**src/rtl/sim_memory_arbiter_pkg.sv**
```systemverilog
// Shared requester ids, ORDER encodings and the request record used by the
// two-requester memory port arbiter.
package sim_memory_arbiter_pkg;

  localparam logic RQ0 = 1'b0;
  localparam logic RQ1 = 1'b1;

  typedef enum logic [1:0] {
    ORDER_BYTE = 2'b00,
    ORDER_HALF = 2'b01,
    ORDER_WORD = 2'b10,
    ORDER_NONE = 2'b11
  } order_e;

  typedef struct packed {
    logic [1:0]  order;
    logic [3:0]  mask;
    logic        rw;
    logic [25:0] addr;
    logic [31:0] data;
  } mem_req_t;

endpackage

```
**src/rtl/mist1032isa_sync_fifo.sv**
```systemverilog
// Single-clock FIFO with an occupancy counter; a write into a full FIFO is
// accepted when a read retires an entry in the same cycle.
module mist1032isa_sync_fifo #(
  parameter int P_N       = 1,
  parameter int P_DEPTH   = 8,
  parameter int P_DEPTH_N = 3
) (
  input  logic               iCLOCK,
  input  logic               inRESET,
  input  logic               iWR_EN,
  input  logic [P_N-1:0]     iWR_DATA,
  output logic               oWR_FULL,
  input  logic               iRD_EN,
  output logic [P_N-1:0]     oRD_DATA,
  output logic               oRD_EMPTY
);

  localparam logic [P_DEPTH_N:0] LP_FULL = (P_DEPTH_N + 1)'(P_DEPTH);

  logic [P_DEPTH_N-1:0] wr_ptr_q, wr_ptr_d;
  logic [P_DEPTH_N-1:0] rd_ptr_q, rd_ptr_d;
  logic [P_DEPTH_N:0]   count_q, count_d;
  logic [P_N-1:0]       mem_q [P_DEPTH];
  logic                 do_wr, do_rd;

  // NOTE: every always_comb output gets a default first so no path can infer a latch.
  always_comb begin
    do_rd    = iRD_EN && (count_q != '0);
    do_wr    = iWR_EN && ((count_q != LP_FULL) || do_rd);
    wr_ptr_d = wr_ptr_q;
    rd_ptr_d = rd_ptr_q;
    count_d  = count_q;
    if (do_wr) wr_ptr_d = wr_ptr_q + P_DEPTH_N'(1);
    if (do_rd) rd_ptr_d = rd_ptr_q + P_DEPTH_N'(1);
    case ({do_wr, do_rd})
      2'b10:   count_d = count_q + (P_DEPTH_N + 1)'(1);
      2'b01:   count_d = count_q - (P_DEPTH_N + 1)'(1);
      default: count_d = count_q;
    endcase
  end

  // NOTE: state registers use non-blocking assignments; reset is sampled on the clock edge.
  always_ff @(posedge iCLOCK) begin
    if (!inRESET) begin
      wr_ptr_q <= '0;
      rd_ptr_q <= '0;
      count_q  <= '0;
    end else begin
      wr_ptr_q <= wr_ptr_d;
      rd_ptr_q <= rd_ptr_d;
      count_q  <= count_d;
    end
  end

  // NOTE: storage is not reset; the pointers and count alone decide which entries are live.
  always_ff @(posedge iCLOCK) begin
    if (do_wr) mem_q[wr_ptr_q] <= iWR_DATA;
  end

  assign oWR_FULL  = (count_q == LP_FULL);
  assign oRD_EMPTY = (count_q == '0);
  assign oRD_DATA  = mem_q[rd_ptr_q];

endmodule

```
**src/rtl/sim_memory_port_arbiter.sv**
```systemverilog
// Two-requester round-robin memory port arbiter with a one-entry request slot
// and an in-order tag FIFO that routes read responses back to their owner.
module sim_memory_port_arbiter
  import sim_memory_arbiter_pkg::*;
#(
  parameter int P_TAG_DEPTH   = 8,
  parameter int P_TAG_DEPTH_N = 3
) (
  input  logic        iCLOCK,
  input  logic        inRESET,
  input  logic        iRQ0_REQ,
  output logic        oRQ0_LOCK,
  input  logic [1:0]  iRQ0_ORDER,
  input  logic [3:0]  iRQ0_MASK,
  input  logic        iRQ0_RW,
  input  logic [25:0] iRQ0_ADDR,
  input  logic [31:0] iRQ0_DATA,
  output logic        oRQ0_VALID,
  input  logic        iRQ0_LOCK,
  output logic [63:0] oRQ0_DATA,
  input  logic        iRQ1_REQ,
  output logic        oRQ1_LOCK,
  input  logic [1:0]  iRQ1_ORDER,
  input  logic [3:0]  iRQ1_MASK,
  input  logic        iRQ1_RW,
  input  logic [25:0] iRQ1_ADDR,
  input  logic [31:0] iRQ1_DATA,
  output logic        oRQ1_VALID,
  input  logic        iRQ1_LOCK,
  output logic [63:0] oRQ1_DATA,
  output logic        oMEM_REQ,
  output logic [1:0]  oMEM_ORDER,
  output logic [3:0]  oMEM_MASK,
  output logic        oMEM_RW,
  output logic [25:0] oMEM_ADDR,
  output logic [31:0] oMEM_DATA,
  input  logic        iMEM_LOCK,
  input  logic        iMEM_VALID,
  input  logic [63:0] iMEM_DATA,
  output logic        oMEM_LOCK,
  output logic        oERROR
);

  mem_req_t slot_q, slot_d;
  mem_req_t rq0_req, rq1_req;
  logic     slot_valid_q, slot_valid_d;
  logic     last_grant_q, last_grant_d;
  logic     error_q, error_d;

  logic tag_full, tag_empty, tag_head;
  logic tag_push, tag_push_id, tag_pop, tag_room;
  logic head_lock, slot_free;
  logic elig0, elig1, grant0, grant1;
  logic rsp0, rsp1;

  assign rq0_req = {iRQ0_ORDER, iRQ0_MASK, iRQ0_RW, iRQ0_ADDR, iRQ0_DATA};
  assign rq1_req = {iRQ1_ORDER, iRQ1_MASK, iRQ1_RW, iRQ1_ADDR, iRQ1_DATA};

  always_comb begin
    head_lock = (tag_head == RQ1) ? iRQ1_LOCK : iRQ0_LOCK;
    tag_pop   = iMEM_VALID && !tag_empty && !head_lock;
    // A full tag FIFO still admits a read when its head retires this cycle.
    tag_room  = !tag_full || tag_pop;
    slot_free = !slot_valid_q || !iMEM_LOCK;

    elig0  = inRESET && slot_free && iRQ0_REQ && (iRQ0_RW || tag_room);
    elig1  = inRESET && slot_free && iRQ1_REQ && (iRQ1_RW || tag_room);
    grant0 = elig0 && (!elig1 || (last_grant_q == RQ1));
    grant1 = elig1 && !grant0;

    tag_push    = (grant0 && !iRQ0_RW) || (grant1 && !iRQ1_RW);
    tag_push_id = grant1 ? RQ1 : RQ0;

    slot_valid_d = slot_valid_q;
    slot_d       = slot_q;
    last_grant_d = last_grant_q;
    if (slot_free) begin
      slot_valid_d = grant0 || grant1;
      if (grant0)      slot_d = rq0_req;
      else if (grant1) slot_d = rq1_req;
    end
    if (grant0)      last_grant_d = RQ0;
    else if (grant1) last_grant_d = RQ1;

    error_d = error_q || (iMEM_VALID && tag_empty);
  end

  always_ff @(posedge iCLOCK) begin
    if (!inRESET) begin
      slot_valid_q <= 1'b0;
      last_grant_q <= RQ1;
      error_q      <= 1'b0;
    end else begin
      slot_valid_q <= slot_valid_d;
      last_grant_q <= last_grant_d;
      error_q      <= error_d;
    end
  end

  // Payload is only meaningful while slot_valid_q is set.
  always_ff @(posedge iCLOCK) begin
    slot_q <= slot_d;
  end

  mist1032isa_sync_fifo #(
    .P_N       (1),
    .P_DEPTH   (P_TAG_DEPTH),
    .P_DEPTH_N (P_TAG_DEPTH_N)
  ) u_tag_fifo (
    .iCLOCK    (iCLOCK),
    .inRESET   (inRESET),
    .iWR_EN    (tag_push),
    .iWR_DATA  (tag_push_id),
    .oWR_FULL  (tag_full),
    .iRD_EN    (tag_pop),
    .oRD_DATA  (tag_head),
    .oRD_EMPTY (tag_empty)
  );

  assign rsp0 = iMEM_VALID && !tag_empty && (tag_head == RQ0);
  assign rsp1 = iMEM_VALID && !tag_empty && (tag_head == RQ1);

  assign oRQ0_LOCK  = !grant0;
  assign oRQ1_LOCK  = !grant1;
  assign oRQ0_VALID = rsp0;
  assign oRQ1_VALID = rsp1;
  assign oRQ0_DATA  = rsp0 ? iMEM_DATA : '0;
  assign oRQ1_DATA  = rsp1 ? iMEM_DATA : '0;
  assign oMEM_LOCK  = !tag_empty && head_lock;

  assign oMEM_REQ   = slot_valid_q;
  assign oMEM_ORDER = slot_q.order;
  assign oMEM_MASK  = slot_q.mask;
  assign oMEM_RW    = slot_q.rw;
  assign oMEM_ADDR  = slot_q.addr;
  assign oMEM_DATA  = slot_q.data;
  assign oERROR     = error_q;

endmodule

```
**config.mk**
```make
export PLATFORM = asap7
export DESIGN_NAME = sim_memory_port_arbiter
export DESIGN_NICKNAME = d
export VERILOG_FILES = /design/src/rtl/sim_memory_arbiter_pkg.sv /design/src/rtl/mist1032isa_sync_fifo.sv /design/src/rtl/sim_memory_port_arbiter.sv
export SDC_FILE = /design/constraint.sdc
export NUM_CORES = 1
export LEC_CHECK = 0
export ABC_CLOCK_PERIOD_IN_PS = 770
export BUFFER_PORTS_ARGS = -buffer_cell BUFx2_ASAP7_75t_R
export CAP_MARGIN = 5
export CORE_ASPECT_RATIO = 0.8
export CORE_MARGIN = 0.75
export CORE_UTILIZATION = 40
export CORNER = TC
export CTS_CLUSTER_SIZE = 12
export DETAILED_ROUTE_END_ITERATION = 8
export HOLD_SLACK_MARGIN = 6.0
export PLACE_DENSITY = 0.72
export SYNTH_ARGS = -nofsm -noshare
export SYNTH_HDL_FRONTEND = slang
export SYNTH_HIERARCHICAL = 1
export SYNTH_MINIMUM_KEEP_SIZE = 0
export SYNTH_SLANG_ARGS = --single-unit
```
**constraint.sdc**
```tcl
# times in ps, capacitances in fF
create_clock -name iCLOCK -period 770 [get_ports iCLOCK]
set_clock_uncertainty 10 [all_clocks]
set_input_delay 77 -clock iCLOCK [delete_from_list [all_inputs] [get_ports iCLOCK]]
set_output_delay 77 -clock iCLOCK [all_outputs]
set_load 1 [all_outputs]
```
**asap7_excerpts/config.mk**
```make
# Some lines of asap7/config.mk
# A value set with ?= is a default, which the design's own settings replace.
export DONT_USE_CELLS          = *x1p*_ASAP7* *xp*_ASAP7*
export DONT_USE_CELLS          += SDF* ICG*
export MIN_ROUTING_LAYER       ?= M2
export MIN_CLK_ROUTING_LAYER   ?= M4
export MAX_ROUTING_LAYER       ?= M7
```
**asap7_excerpts/tech.lef**
```lef
# Some lines of asap7/lef/asap7_tech_1x_201209.lef
LAYER M1
  TYPE ROUTING ;
  DIRECTION VERTICAL ;
  PITCH 0.036 ;
  WIDTH 0.018 ;
END M1
LAYER M2
  TYPE ROUTING ;
  DIRECTION HORIZONTAL ;
  WIDTH 0.018 ;
  PITCH 0.045 0.036 ;
END M2
LAYER M3
  TYPE ROUTING ;
  DIRECTION VERTICAL ;
  PITCH 0.036 ;
  WIDTH 0.018 ;
END M3
LAYER M4
  TYPE ROUTING ;
  DIRECTION HORIZONTAL ;
  PITCH 0.048 ;
  WIDTH 0.024 ;
END M4
LAYER M5
  TYPE ROUTING ;
  DIRECTION VERTICAL ;
  PITCH 0.048 ;
  WIDTH 0.024 ;
END M5
LAYER M6
  TYPE ROUTING ;
  DIRECTION HORIZONTAL ;
  PITCH 0.064 ;
  WIDTH 0.032 ;
END M6
LAYER M7
  TYPE ROUTING ;
  DIRECTION VERTICAL ;
  PITCH 0.064 ;
  WIDTH 0.032 ;
  TYPE ROUTING ;
  DIRECTION VERTICAL ;
END M7
# Some lines of asap7/lef/asap7sc7p5t_28_R_1x_220121a.lef
SITE asap7sc7p5t
  CLASS CORE ;
  SIZE 0.054 BY 0.270 ;
END asap7sc7p5t
```
**asap7_excerpts/setRC.tcl**
```tcl
# Some lines of asap7/setRC.tcl
# Resistance in kohm and capacitance in fF, per um of wire. Final timing uses extracted values instead.
set_layer_rc -layer M2 -resistance 4.62311E-02 -capacitance 1.84542E-01
set_layer_rc -layer M3 -resistance 3.63251E-02 -capacitance 1.53955E-01
set_layer_rc -layer M4 -resistance 2.03083E-02 -capacitance 1.89434E-01
set_layer_rc -layer M5 -resistance 1.93005E-02 -capacitance 1.71593E-01
set_layer_rc -layer M6 -resistance 1.18619E-02 -capacitance 1.76146E-01
set_layer_rc -layer M7 -resistance 1.25311E-02 -capacitance 1.47030E-01
set_wire_rc -signal -resistance 3.23151E-02 -capacitance 1.73323E-01
set_wire_rc -clock -resistance 5.13971E-02 -capacitance 1.44549E-01
```
**asap7_excerpts/cells.lib**
```liberty
/* An excerpt, not the whole library; the values are those that the flow read. It holds, for a
   selection of cell families, the type with the most instances after synthesis of run 1. It also
   covers part of the worst setup path after layout of run 1. Some of that path's arcs have their
   delay table, with only the index points near the path's slews and loads. The other tables are
   samples, cut to their first index points. Units and nominal conditions, the same in each file,
   are given once. Everything else is left out. */
/* asap7/lib/NLDM/asap7sc7p5t_AO_RVT_TT_nldm_211120.lib.gz */
library (asap7sc7p5t_AO_RVT_TT_nldm_211120) {
  delay_model : table_lookup;
  capacitive_load_unit (1,ff);
  leakage_power_unit : "1pW";
  time_unit : "1ps";
  voltage_unit : "1V";
  nom_temperature : 25;
  nom_voltage : 0.7;
  operating_conditions (PVT_0P7V_25C) {
    process : 1;
    temperature : 25;
    voltage : 0.7;
  }
  lu_table_template (delay_template_7x7_x1) {
    variable_1 : input_net_transition;
    variable_2 : total_output_net_capacitance;
  }
  power_lut_template (power_template_7x7_x1) {
    variable_1 : input_transition_time;
    variable_2 : total_output_net_capacitance;
  }
  cell (AOI211x1_ASAP7_75t_R) {
    area : 0.17496;
    pin (Y) {
      direction : output;
      function : "(!A1 * !B * !C) + (!A2 * !B * !C)";
      timing () {
        related_pin : "A1";
        timing_sense : negative_unate;
        timing_type : combinational;
        cell_rise (delay_template_7x7_x1) {
          index_1 ("10, 20");
          index_2 ("0.72, 1.44");
          values ( \
            "14.5881, 18.7957", \
            "16.7554, 21.014" \
          );
        }
      }
    }
    pin (A1) {
      direction : input;
      capacitance : 0.821352;
    }
    pin (A2) {
      direction : input;
      capacitance : 0.905058;
    }
    pin (B) {
      direction : input;
      capacitance : 0.880672;
    }
    pin (C) {
      direction : input;
      capacitance : 0.96419;
    }
  }
  cell (AOI221x1_ASAP7_75t_R) {
    area : 0.20412;
    leakage_power () {
      value : 109.734;
    }
    pin (Y) {
      direction : output;
      function : "(!A1 * !B1 * !C) + (!A1 * !B2 * !C) + (!A2 * !B1 * !C) + (!A2 * !B2 * !C)";
      internal_power () {
        related_pin : "C";
        when : "(!A1 * !A2 * !B1 * !B2)";
        rise_power (power_template_7x7_x1) {
          index_1 ("5, 10");
          index_2 ("0.72, 1.44");
          values ( \
            "0.208622, 0.211738", \
            "0.204105, 0.205653" \
          );
        }
      }
    }
    pin (A1) {
      direction : input;
      capacitance : 0.882277;
    }
    pin (A2) {
      direction : input;
      capacitance : 0.835462;
    }
    pin (B1) {
      direction : input;
      capacitance : 0.88196;
    }
    pin (B2) {
      direction : input;
      capacitance : 0.841105;
    }
    pin (C) {
      direction : input;
      capacitance : 0.869254;
    }
  }
}
/* asap7/lib/NLDM/asap7sc7p5t_INVBUF_RVT_TT_nldm_220122.lib.gz */
library (asap7sc7p5t_INVBUF_RVT_TT_nldm_211120) {
  lu_table_template (delay_template_7x7_x1) {
    variable_1 : input_net_transition;
    variable_2 : total_output_net_capacitance;
  }
  cell (BUFx3_ASAP7_75t_R) {
    area : 0.08748;
    pin (Y) {
      direction : output;
      function : "A";
      timing () {
        related_pin : "A";
        timing_sense : positive_unate;
        timing_type : combinational;
        cell_rise (delay_template_7x7_x1) {
          index_1 ("20, 40");
          index_2 ("46.08, 92.16");
          values ( \
            "80.6707, 141.619", \
            "85.9752, 146.954" \
          );
        }
      }
    }
    pin (A) {
      direction : input;
      capacitance : 0.62959;
    }
  }
  cell (INVx1_ASAP7_75t_R) {
    area : 0.04374;
    leakage_power () {
      value : 51.1588;
    }
    pin (Y) {
      direction : output;
      function : "!A";
      timing () {
        related_pin : "A";
        timing_sense : negative_unate;
        timing_type : combinational;
        cell_rise (delay_template_7x7_x1) {
          index_1 ("5, 10, 20, 40");
          index_2 ("0.72, 1.44, 2.88, 5.76");
          values ( \
            "6.90715, 9.84125, 15.5755, 26.9756", \
            "8.69936, 11.6159, 17.3129, 28.738", \
            "11.5932, 15.2686, 21.1646, 32.4575", \
            "15.6899, 20.6986, 28.2361, 39.9619" \
          );
        }
      }
    }
    pin (A) {
      direction : input;
      capacitance : 0.619928;
    }
  }
}
/* asap7/lib/NLDM/asap7sc7p5t_SEQ_RVT_TT_nldm_220123.lib */
library (asap7sc7p5t_SEQ_RVT_TT_nldm_220123) {
  lu_table_template (delay_template_7x7) {
    variable_1 : input_net_transition;
    variable_2 : total_output_net_capacitance;
  }
  power_lut_template (passive_power_template_7x1) {
    variable_1 : input_transition_time;
  }
  cell (DFFHQNx1_ASAP7_75t_R) {
    area : 0.2916;
    leakage_power () {
      value : 229.737;
    }
    pin (QN) {
      direction : output;
      function : "IQN";
      timing () {
        related_pin : "CLK";
        timing_sense : non_unate;
        timing_type : rising_edge;
        cell_rise (delay_template_7x7) {
          index_1 ("20, 40");
          index_2 ("5.76, 11.52");
          values ( \
            "77.9935, 101.628", \
            "83.3979, 107.046" \
          );
        }
      }
    }
    pin (CLK) {
      direction : input;
      capacitance : 0.474736;
      internal_power () {
        when : "(!D * !QN)";
        fall_power (passive_power_template_7x1) {
          index_1 ("5, 10, 20");
          values ( \
            "0.573837, 0.570405, 0.564506" \
          );
        }
      }
    }
    pin (D) {
      direction : input;
      capacitance : 0.558822;
    }
    ff (IQN,IQNN) {
      clocked_on : "CLK";
      next_state : "!D";
    }
  }
}
/* asap7/lib/NLDM/asap7sc7p5t_SIMPLE_RVT_TT_nldm_211120.lib.gz */
library (asap7sc7p5t_SIMPLE_RVT_TT_nldm_211120) {
  lu_table_template (delay_template_7x7_x1) {
    variable_1 : input_net_transition;
    variable_2 : total_output_net_capacitance;
  }
  cell (AND2x2_ASAP7_75t_R) {
    area : 0.08748;
    leakage_power () {
      value : 149.786;
    }
    pin (Y) {
      direction : output;
      function : "(A * B)";
    }
    pin (A) {
      direction : input;
      capacitance : 0.483326;
    }
    pin (B) {
      direction : input;
      capacitance : 0.526322;
    }
  }
  cell (NAND2x1_ASAP7_75t_R) {
    area : 0.08748;
    pin (Y) {
      direction : output;
      function : "(!A) + (!B)";
      timing () {
        related_pin : "B";
        timing_sense : negative_unate;
        timing_type : combinational;
        cell_fall (delay_template_7x7_x1) {
          index_1 ("40, 80");
          index_2 ("0.72, 1.44, 2.88");
          values ( \
            "12.9037, 16.8992, 23.1671", \
            "15.9811, 21.3879, 30.0204" \
          );
        }
      }
    }
    pin (A) {
      direction : input;
      capacitance : 0.990183;
    }
    pin (B) {
      direction : input;
      capacitance : 0.990331;
    }
  }
  cell (OR3x1_ASAP7_75t_R) {
    area : 0.08748;
    pin (Y) {
      direction : output;
      function : "(A) + (B) + (C)";
      timing () {
        related_pin : "C";
        timing_sense : positive_unate;
        timing_type : combinational;
        cell_fall (delay_template_7x7_x1) {
          index_1 ("5, 10, 20");
          index_2 ("0.72, 1.44");
          values ( \
            "27.9606, 31.5357", \
            "29.074, 32.6708", \
            "31.1625, 34.7543" \
          );
        }
      }
    }
    pin (A) {
      direction : input;
      capacitance : 0.591509;
    }
    pin (B) {
      direction : input;
      capacitance : 0.553062;
    }
    pin (C) {
      direction : input;
      capacitance : 0.553348;
    }
  }
}
```
* The excerpt's cells in the synthesized netlist of run 1
** Cells by type
- AND2x2 :: number 141, total area 12.335 um^2
- INVx1 :: number 94, total area 4.112 um^2
- DFFHQNx1 :: number 89, total area 25.952 um^2
- AOI221x1 :: number 64, total area 13.064 um^2
- BUFx3 :: number 12, total area 1.050 um^2
- NAND2x1 :: number 12, total area 1.050 um^2
- OR3x1 :: number 8, total area 0.700 um^2
- AOI211x1 :: number 3, total area 0.525 um^2
- other types (26) :: number 201, total area 22.249 um^2
- all cells :: number 624, total area 81.036 um^2

* Slew, load and delay along the final worst setup path of run 1
Loads are pin plus wire capacitance. Wire resistance can move a delay away from a plain table lookup.
** Launch
- Path type :: register -> output
- Launch clock arrival :: 65.0 ps
** Arc by arc
- DFFHQNx1 :: pins CLK->QN, edge in and out rise->rise, wire delay to the input 0.0 ps, input transition 27.7 ps, load capacitance 6.77 fF, cell delay 84.0 ps, arrival at the output 149.0 ps
- NAND2x1 :: pins B->Y, edge in and out rise->fall, wire delay to the input 0.7 ps, input transition 71.3 ps, load capacitance 0.53 fF, cell delay 13.9 ps, arrival at the output 163.6 ps
- OA211x2 :: pins C->Y, edge in and out fall->fall, wire delay to the input 0.0 ps, input transition 17.6 ps, load capacitance 0.60 fF, cell delay 38.9 ps, arrival at the output 202.5 ps
- OR3x1 :: pins C->Y, edge in and out fall->fall, wire delay to the input 0.0 ps, input transition 12.6 ps, load capacitance 0.54 fF, cell delay 28.7 ps, arrival at the output 231.3 ps
- AND2x2 :: pins A->Y, edge in and out fall->fall, wire delay to the input 0.0 ps, input transition 10.5 ps, load capacitance 2.07 fF, cell delay 23.2 ps, arrival at the output 254.6 ps
- INVx1 :: pins A->Y, edge in and out fall->rise, wire delay to the input 0.3 ps, input transition 12.4 ps, load capacitance 1.92 fF, cell delay 14.3 ps, arrival at the output 269.1 ps
- AOI21x1 :: pins A1->Y, edge in and out rise->fall, wire delay to the input 0.1 ps, input transition 20.4 ps, load capacitance 5.57 fF, cell delay 26.6 ps, arrival at the output 295.9 ps
- AO21x2 :: pins A1->Y, edge in and out fall->fall, wire delay to the input 0.9 ps, input transition 41.5 ps, load capacitance 1.55 fF, cell delay 35.7 ps, arrival at the output 332.5 ps
- AOI211x1 :: pins A1->Y, edge in and out fall->rise, wire delay to the input 0.1 ps, input transition 12.3 ps, load capacitance 1.15 fF, cell delay 17.6 ps, arrival at the output 350.1 ps
- BUFx3 :: pins A->Y, edge in and out rise->rise, wire delay to the input 0.1 ps, input transition 27.0 ps, load capacitance 52.43 fF, cell delay 74.0 ps, arrival at the output 424.2 ps
- INVx2 :: pins A->Y, edge in and out rise->fall, wire delay to the input 31.0 ps, input transition 198.4 ps, load capacitance 1.19 fF, cell delay 20.9 ps, arrival at the output 476.1 ps
- BUFx2 :: pins A->Y, edge in and out fall->fall, wire delay to the input 0.1 ps, input transition 30.0 ps, load capacitance 1.50 fF, cell delay 27.1 ps, arrival at the output 503.3 ps
** At the end point
- Arrival :: 503.5 ps
- Required time :: 683.0 ps
- Slack :: 179.5 ps

==> run metrics, run 1 <==
status completed; CP Cell Sequence NAND2x1 -> OA211x2 -> OR3x1 -> AND2x2 -> INVx1 -> AOI21x1 -> AO21x2 -> AOI211x1 -> BUFx3 -> INVx2 -> BUFx2; final hold vios 0; synthesized-area fraction occupied by xor and xnor cells less than 1%; CTS clk-pin slew, worst paths 29 ps; DR vias/cell 7.083; first-pass GRT wire length 3608 um; total global routing overflow 0; Worst Tran Pin Value 268.5 ps; final slew viol count 0; vias 7,621; Synth Cell Area 81.04 um2; # placed instances around 1,100; core region area 197.2 um2; cts bufs inserted 9; Seq/Total Area, Yosys 32.03%; DIE WIDTH 17.41 um; post-DR wirelength/cell 2.279 um; Hold-fix buffers, CTS 0; FF-to-FF setup slack a little over 200 ps; Final setup violation count 0; Ys Warns 33; post-synth top area share 32.03%; gp weighted congestion roughly 0.58; ys flop type DFFHQNx1; synth-to-layout area growth 36.13%; area leader, netlist DFFHQNx1; WL M2 847 um; IO Pins 402; CTS root buf BUFx4; CP max FO 73; fin crit share 76.69%; distinct cell type count after synthesis 34; syn nets 827; diode count 0; dpl hpwl 1882 um; initial core utilization about two fifths; wire length on M4 roughly 320 um; Critical Path RT 683 ps; CP Buf/Inv Count 4; compound-gate portion of the synthesized area 33.12%; critical path class reg -> out; most instantiated library cell after synthesis AND2x2; clock sinks 89; RSZ-0062 raised after global routing no; H-tree lvl count 3; largest cells by area after synthesis DFFHQNx1, AOI221x1, AND2x2; DRC errors left 0; crit-path max cell delay 84 ps; arrival time worst endpoint around 500 ps; CTS tree built; die height 14.23 um; drt first pass iters 5; Worst Setup Start Kind flop; adder-cell area share of the yosys netlist 0.2519%; Layout Cells excl Fill 1,076; synthesized area per cell roughly 0.13 um2; main combinational cell family by area after synthesis compound AO/OA/AOI/OAI gates; insertion delay to the later sink of the worst-skew pair around 65 ps; Peak VDD IR ~0.0014 V; Rows 46; share of layout cells above drive strength 1 60.06%; pin count of the biggest net entering global routing 74; Yosys reg bits just under 90; Min Hold Slack around 21 ps; die area 247.8 um2; CTS max path bufs 2; 1st-iter DRT viols 215; power per standard cell area between 3000 and 4000 nW/um2; Setup TNS 0 ps; final instance area 110.3 um2; Post-Route WL 2452 um; Setup crit end kind output pin; IO buf count 401; fillcell total 1,050; Slowest cell on crit path DFFHQNx1; leakage 0.09945 uW; Mapped Cells 624; Final Total Pwr 430.3 uW; Resize count post-CTS 0; Slew headroom between 10% and 20%; Max Fclk 1694 MHz; Total Nets Final 1,182; area post-placement 108.7 um2; WL M3 between 1000 and 1500 um; HP Class in -> reg; Async SR Flop Fraction 0%; number of global-route vias before repair 7,012; DRT antenna net count 0; setup bufs post-CTS 0; Commonest cells post-synth AND2x2, INVx1, DFFHQNx1; GRT Util Overall between 10% and 20%; Crit path max-delay family buffers and inverters; number of max-cap violations 0; simple-gate share of the synthesized area 22.94%; final critical-path required period 590.5 ps
==> worst register-to-register path: cells and delay by family (launching register included) <==
kind / cells / stage delay [ps]
flip-flops: 1 / 84
AO/OA/AOI/OAI: 6 / 196
AND/OR/NAND/NOR: 7 / 209
adder cells (fa/ha/maj): 1 / 26
buffers and inverters: 2 / 31
==> path summary, 6_finish.rpt <==
| kind | startpoint | to | depth (start not counted) |
|---|---|---|---|
| worst max register to register | flop | u_tag_fifo/count_q[2] | 16 |
| worst max-delay path | flop | oRQ1_LOCK | 11 |
| worst min-delay path | iRQ1_DATA[7] | oMEM_DATA[7] | 2 |
| worst min register to register | u_tag_fifo/mem_q[3] | u_tag_fifo/mem_q[3] | 2 |
==> layer usage <==
layer  part of all wire, %  track usage (%)
M5                      10            5.929
M4                      13            4.847
M3                      42            21.12
M7                       0                0
M2                      35            24.16
M6                       0                0
==> sequential cells by signal, summed over array words and instances (netlist names), 2 cells and up, named ones only <==
signal and count:
oMEM_DATA 32, oMEM_ADDR 26, u_tag_fifo/mem_q 8, oMEM_MASK 4
u_tag_fifo/count_q 4, u_tag_fifo/rd_ptr_q 3, u_tag_fifo/wr_ptr_q 3, oMEM_ORDER 2
==> through the flow <==
step	setup WS [ps]	util, %
floorplan	173.2	-
global placement	212.1	55.10
detailed placement	208.7	55.10
CTS	190.5	55.95
global route	153.9	55.95
finish	179.5	55.95
==> area by class of cell <==
type,instances,area (um2),share of cell area (%)
multi-input cells,374,45.80,41.51
repair buffers,409,29.99,27.19
flip-flops and latches,89,25.95,23.53
inverters,96,4.228,3.833
well taps,92,2.683,2.432
clock buffers,13,1.385,1.256
clock inverters,3,0.2770,0.2511
==> where the power goes <==
group / leakage [uW] / switching, uW / total (uW) / internal [uW]
logic: 0.0772 / 75.8 / 166 / 89.9
clock network: 0.00199 / 47.4 / 81.0 / 33.6
registers: 0.0202 / 15.5 / 183 / 168
total: 0.0995 / 139 / 430 / 291
==> cell usage in the layout (no fill, tap or decap) <==
cell      count
AND4x2        1
FAx1          1
AO221x1      64
OR5x1         3
AOI211x1      3
INVx1        94
INVx2         2
OA21x2        4
INVx3         1
AND3x1       14
XOR2x2        1
OR3x1         8
BUFx6f        1
NAND3x1       3
BUFx10        1
OAI21x1       3
AOI221x1     64
OR2x2         3
AND4x1        6
BUFx4f        1
OR4x2         1
AND5x1        4
AO22x1        1
BUFx4         9
AND2x2      141
OR3x2         1
OA222x2       1
AO21x1        8
OA211x2       7
DFFHQNx1     89
NAND2x1      12
OR4x1         5
BUFx2       403
AO32x1        1
AO21x2        4
NOR2x1        3
AOI21x1       7
BUFx3         7
INVx5         2
==> kinds of logic (layout without fill, tap and decap cells) <==
group	count (synthesis)	in the layout
AOI/OAI and AO/OA	167	167
and+or+nand+nor	205	205
buffers and inverters	161	521
DFF	89	89
xor gates and xnor gates	1	1
adders and majority gates	1	1
(Power assumes the default switching activity.)
==> inputs of run 2 (changes only) <==
- ABC_CLOCK_PERIOD_IN_PS: 770 -> 570
- clock period: 770 -> 570 ps (I/O delays scaled with it)
==> run metrics, run 2 (synthesized netlist as in run 1, its figures left out) <==
IO Pins 402 (unchanged); Switching Share 31.21% (was 32.25%); FF-to-FF setup slack 28 ps (was 203 ps); fillcell total 1,015 (was 1,050); status finished with violations (was completed); violations in the final reports slew limit; Slew headroom -5.107% (was 16.08%); switching pwr 202.1 uW (was 138.8 uW); fin crit share 97.09%; H-tree lvl count 3 (unchanged); dpl hpwl 1875 um (was 1882 um); Worst Setup Start Kind flop (unchanged); Peak VDD IR 0.002297 V (was 0.001351 V); leakage 0.1103 uW (was 0.09945 uW); register area 25.97 um2 (was 25.95 um2); DR vias/cell 6.819 (was 7.083); Max Fclk 1807 MHz; Reg2Reg Depth 16 (unchanged); CP Cell Sequence NAND2x1 -> OA211x2 -> OR3x1 -> AND2x2 -> AND2x2 -> AOI21x1 -> AO21x2 -> AOI211x1 -> BUFx8 -> INVx2 -> BUFx2 (was NAND2x1 -> OA211x2 -> OR3x1 -> AND2x2 -> INVx1 -> AOI21x1 -> AO21x2 -> AOI211x1 -> BUFx3 -> INVx2 -> BUFx2); combinational power share 39.9% (was 38.5%); CTS tree built (unchanged); DRC errors left 0 (unchanged); critical path class reg -> out (unchanged); arrival time worst endpoint 486 ps (was 503 ps); Total Nets Final 1,315 (was 1,182); insertion delay to the later sink of the worst-skew pair 66 ps (was 65 ps); reg2reg end u_tag_fifo/count_q[2] (unchanged); CTS root buf BUFx4 (unchanged); GRT Util Overall 12.38% (was 11.40%); HP Class in -> reg (unchanged); Critical Path RT 503 ps (was 683 ps); clock share of power 21.8% (was 18.8%); Worst Tran Pin Value 336.3 ps (was 268.5 ps); die height 14.23 um (unchanged); diode count 0 (unchanged); final critical-path required period 553.4 ps; Pint 445.3 uW (was 291.4 uW); commonest non-fill, non-tap cell in the layout BUFx2 (unchanged); Setup TNS 0 ps (unchanged); most frequent cells in the layout BUFx2, AND2x2, INVx1, DFFHQNx1 (unchanged); Flop pwr share 38.3% (was 42.6%); Final setup violation count 0 (unchanged); RSZ-0062 raised after global routing no (unchanged); final slew viol count 28 (was 0); pin count of the biggest net entering global routing 74 (unchanged); post-DR wirelength/cell 2.147 um (was 2.279 um); power per standard cell area 5360 nW/um2 (was 3901 nW/um2); clock sinks 89 (unchanged); Setup crit end kind output pin (unchanged); Worst Hold Path Cells 3 (was 2); DIE WIDTH 17.41 um (unchanged); most frequent CP cell AND2x2; Slowest cell on crit path DFFHQNx2 (was DFFHQNx1); Layout Cells excl Fill 1,209 (was 1,076); 1st-iter DRT viols 242 (was 215); vias 8,244 (was 7,621); cts bufs inserted 9 (unchanged); drt first pass iters 4 (was 5); Multi-input gate area 45.81 um2 (was 45.80 um2); first-pass GRT wire length 3927 um (was 3608 um); IO buf count 401 (unchanged); synth-to-layout area growth 49.08% (was 36.13%); share of layout cells above drive strength 1 65.09% (was 60.06%); CTS clk-pin slew, worst paths 29 ps (about the same); final hold vios 0 (unchanged); Worst Hold Launch iRQ0_DATA[18] (was iRQ1_DATA[7]); gp weighted congestion 0.5786 (was 0.5825); die area 247.8 um2 (unchanged); # placed instances 1,061 (was 1,060); CTS max path bufs 2 (unchanged); number of global-route vias before repair 7,851 (was 7,012); Rows 46 (unchanged); Post-Route WL 2596 um (was 2452 um); Hold EP oMEM_DATA[18] (was oMEM_DATA[7]); initial core utilization 41.10% (unchanged); number of max-cap violations 0 (unchanged); total global routing overflow 0 (unchanged); crit-path max cell delay 79 ps (was 84 ps); DRT antenna net count 0 (unchanged); Largest register FFs 32 (unchanged); core region area 197.2 um2 (unchanged); CP max FO 73 (unchanged)
[run 2: cell count changes in the layout (fill, tap and decap cells not counted), moves of 2 or more]
cell and change:
BUFx24 +2, BUFx2 +129, INVx5 -2, INVx6 +2, BUFx3 +2
[run 2: power by group through the flow]
stage / Sequential (uW) / Combinational (uW) / Clock (uW)
floorplan: 252 / 139 / 0
global placement: 255 / 224 / 0
detailed placement: 255 / 224 / 0
CTS: 248 / 256 / 142
global route: 250 / 272 / 148
finish: 248 / 259 / 141
[run 2: routing by layer]
metal	up-vias	global-route usage [%]	routed length [um]
M1	3200	-	-
M2	4088	26.14	857
M3	716	24.02	1171
M4	240	5.547	365
M5	0	4.760	202
M6	0	0	0
M7	-	0	0
[run 2: area by class of cell]
type / instances / area share [%]
clock inverters: 3 / 0.2534
inverters: 96 / 3.512
repair buffers: 542 / 32.96
flip-flops and latches: 89 / 21.49
clock buffers: 13 / 1.641
multi-input cells: 374 / 37.92
well taps: 92 / 2.221
[run 2: timing repair]
| action | in CTS | in global routing |
|---|---|---|
| gates resized for setup | 1 | 5 |
| hold endpoints to repair | 65 | 0 |
| setup buffers | 0 | 2 |
| cloned | 0 | 0 |
| hold buffers | 130 | 0 |
| pin swaps | 0 | 0 |
| setup endpoints to repair | 1 | 2 |
[run 2: how the worst max path moves through the flow]
stage	from	to	slack (ps)	cells after the start
global route	flop	oRQ1_LOCK	4	11
CTS	flop	oRQ1_LOCK	7	11
global placement	flop	u_tag_fifo/count_q[2]	30	16
floorplan	flop	u_tag_fifo/count_q[2]	0.3	19
detailed placement	flop	u_tag_fifo/count_q[2]	20	16
finish	flop	oRQ1_LOCK	17	11
[run 2: per-stage QoR]
step                      cell area (um2)  worst slack, ps  total power (uW)  utilization [%]  hold WS, ps
after floorplan                     81.17           0.2968             391.8                -        50.09
after global placement              108.8            30.03             479.4            55.16        55.61
after detailed placement            108.8            19.64             479.4            55.16        55.50
after CTS                           120.5            7.121             646.0            61.14        16.05
after global routing                120.8            4.054             669.3            61.27        13.25
final                               120.8            16.56             647.5            61.27        18.92
[run 2: worst max-delay path, delay by kind of cell, from the launching register on]
family | cells | cell delay [ps]
buffers and inverters | 3 | 91
DFF | 1 | 79
and+or+nand+nor | 4 | 90
AOI/OAI and AO/OA | 4 | 119
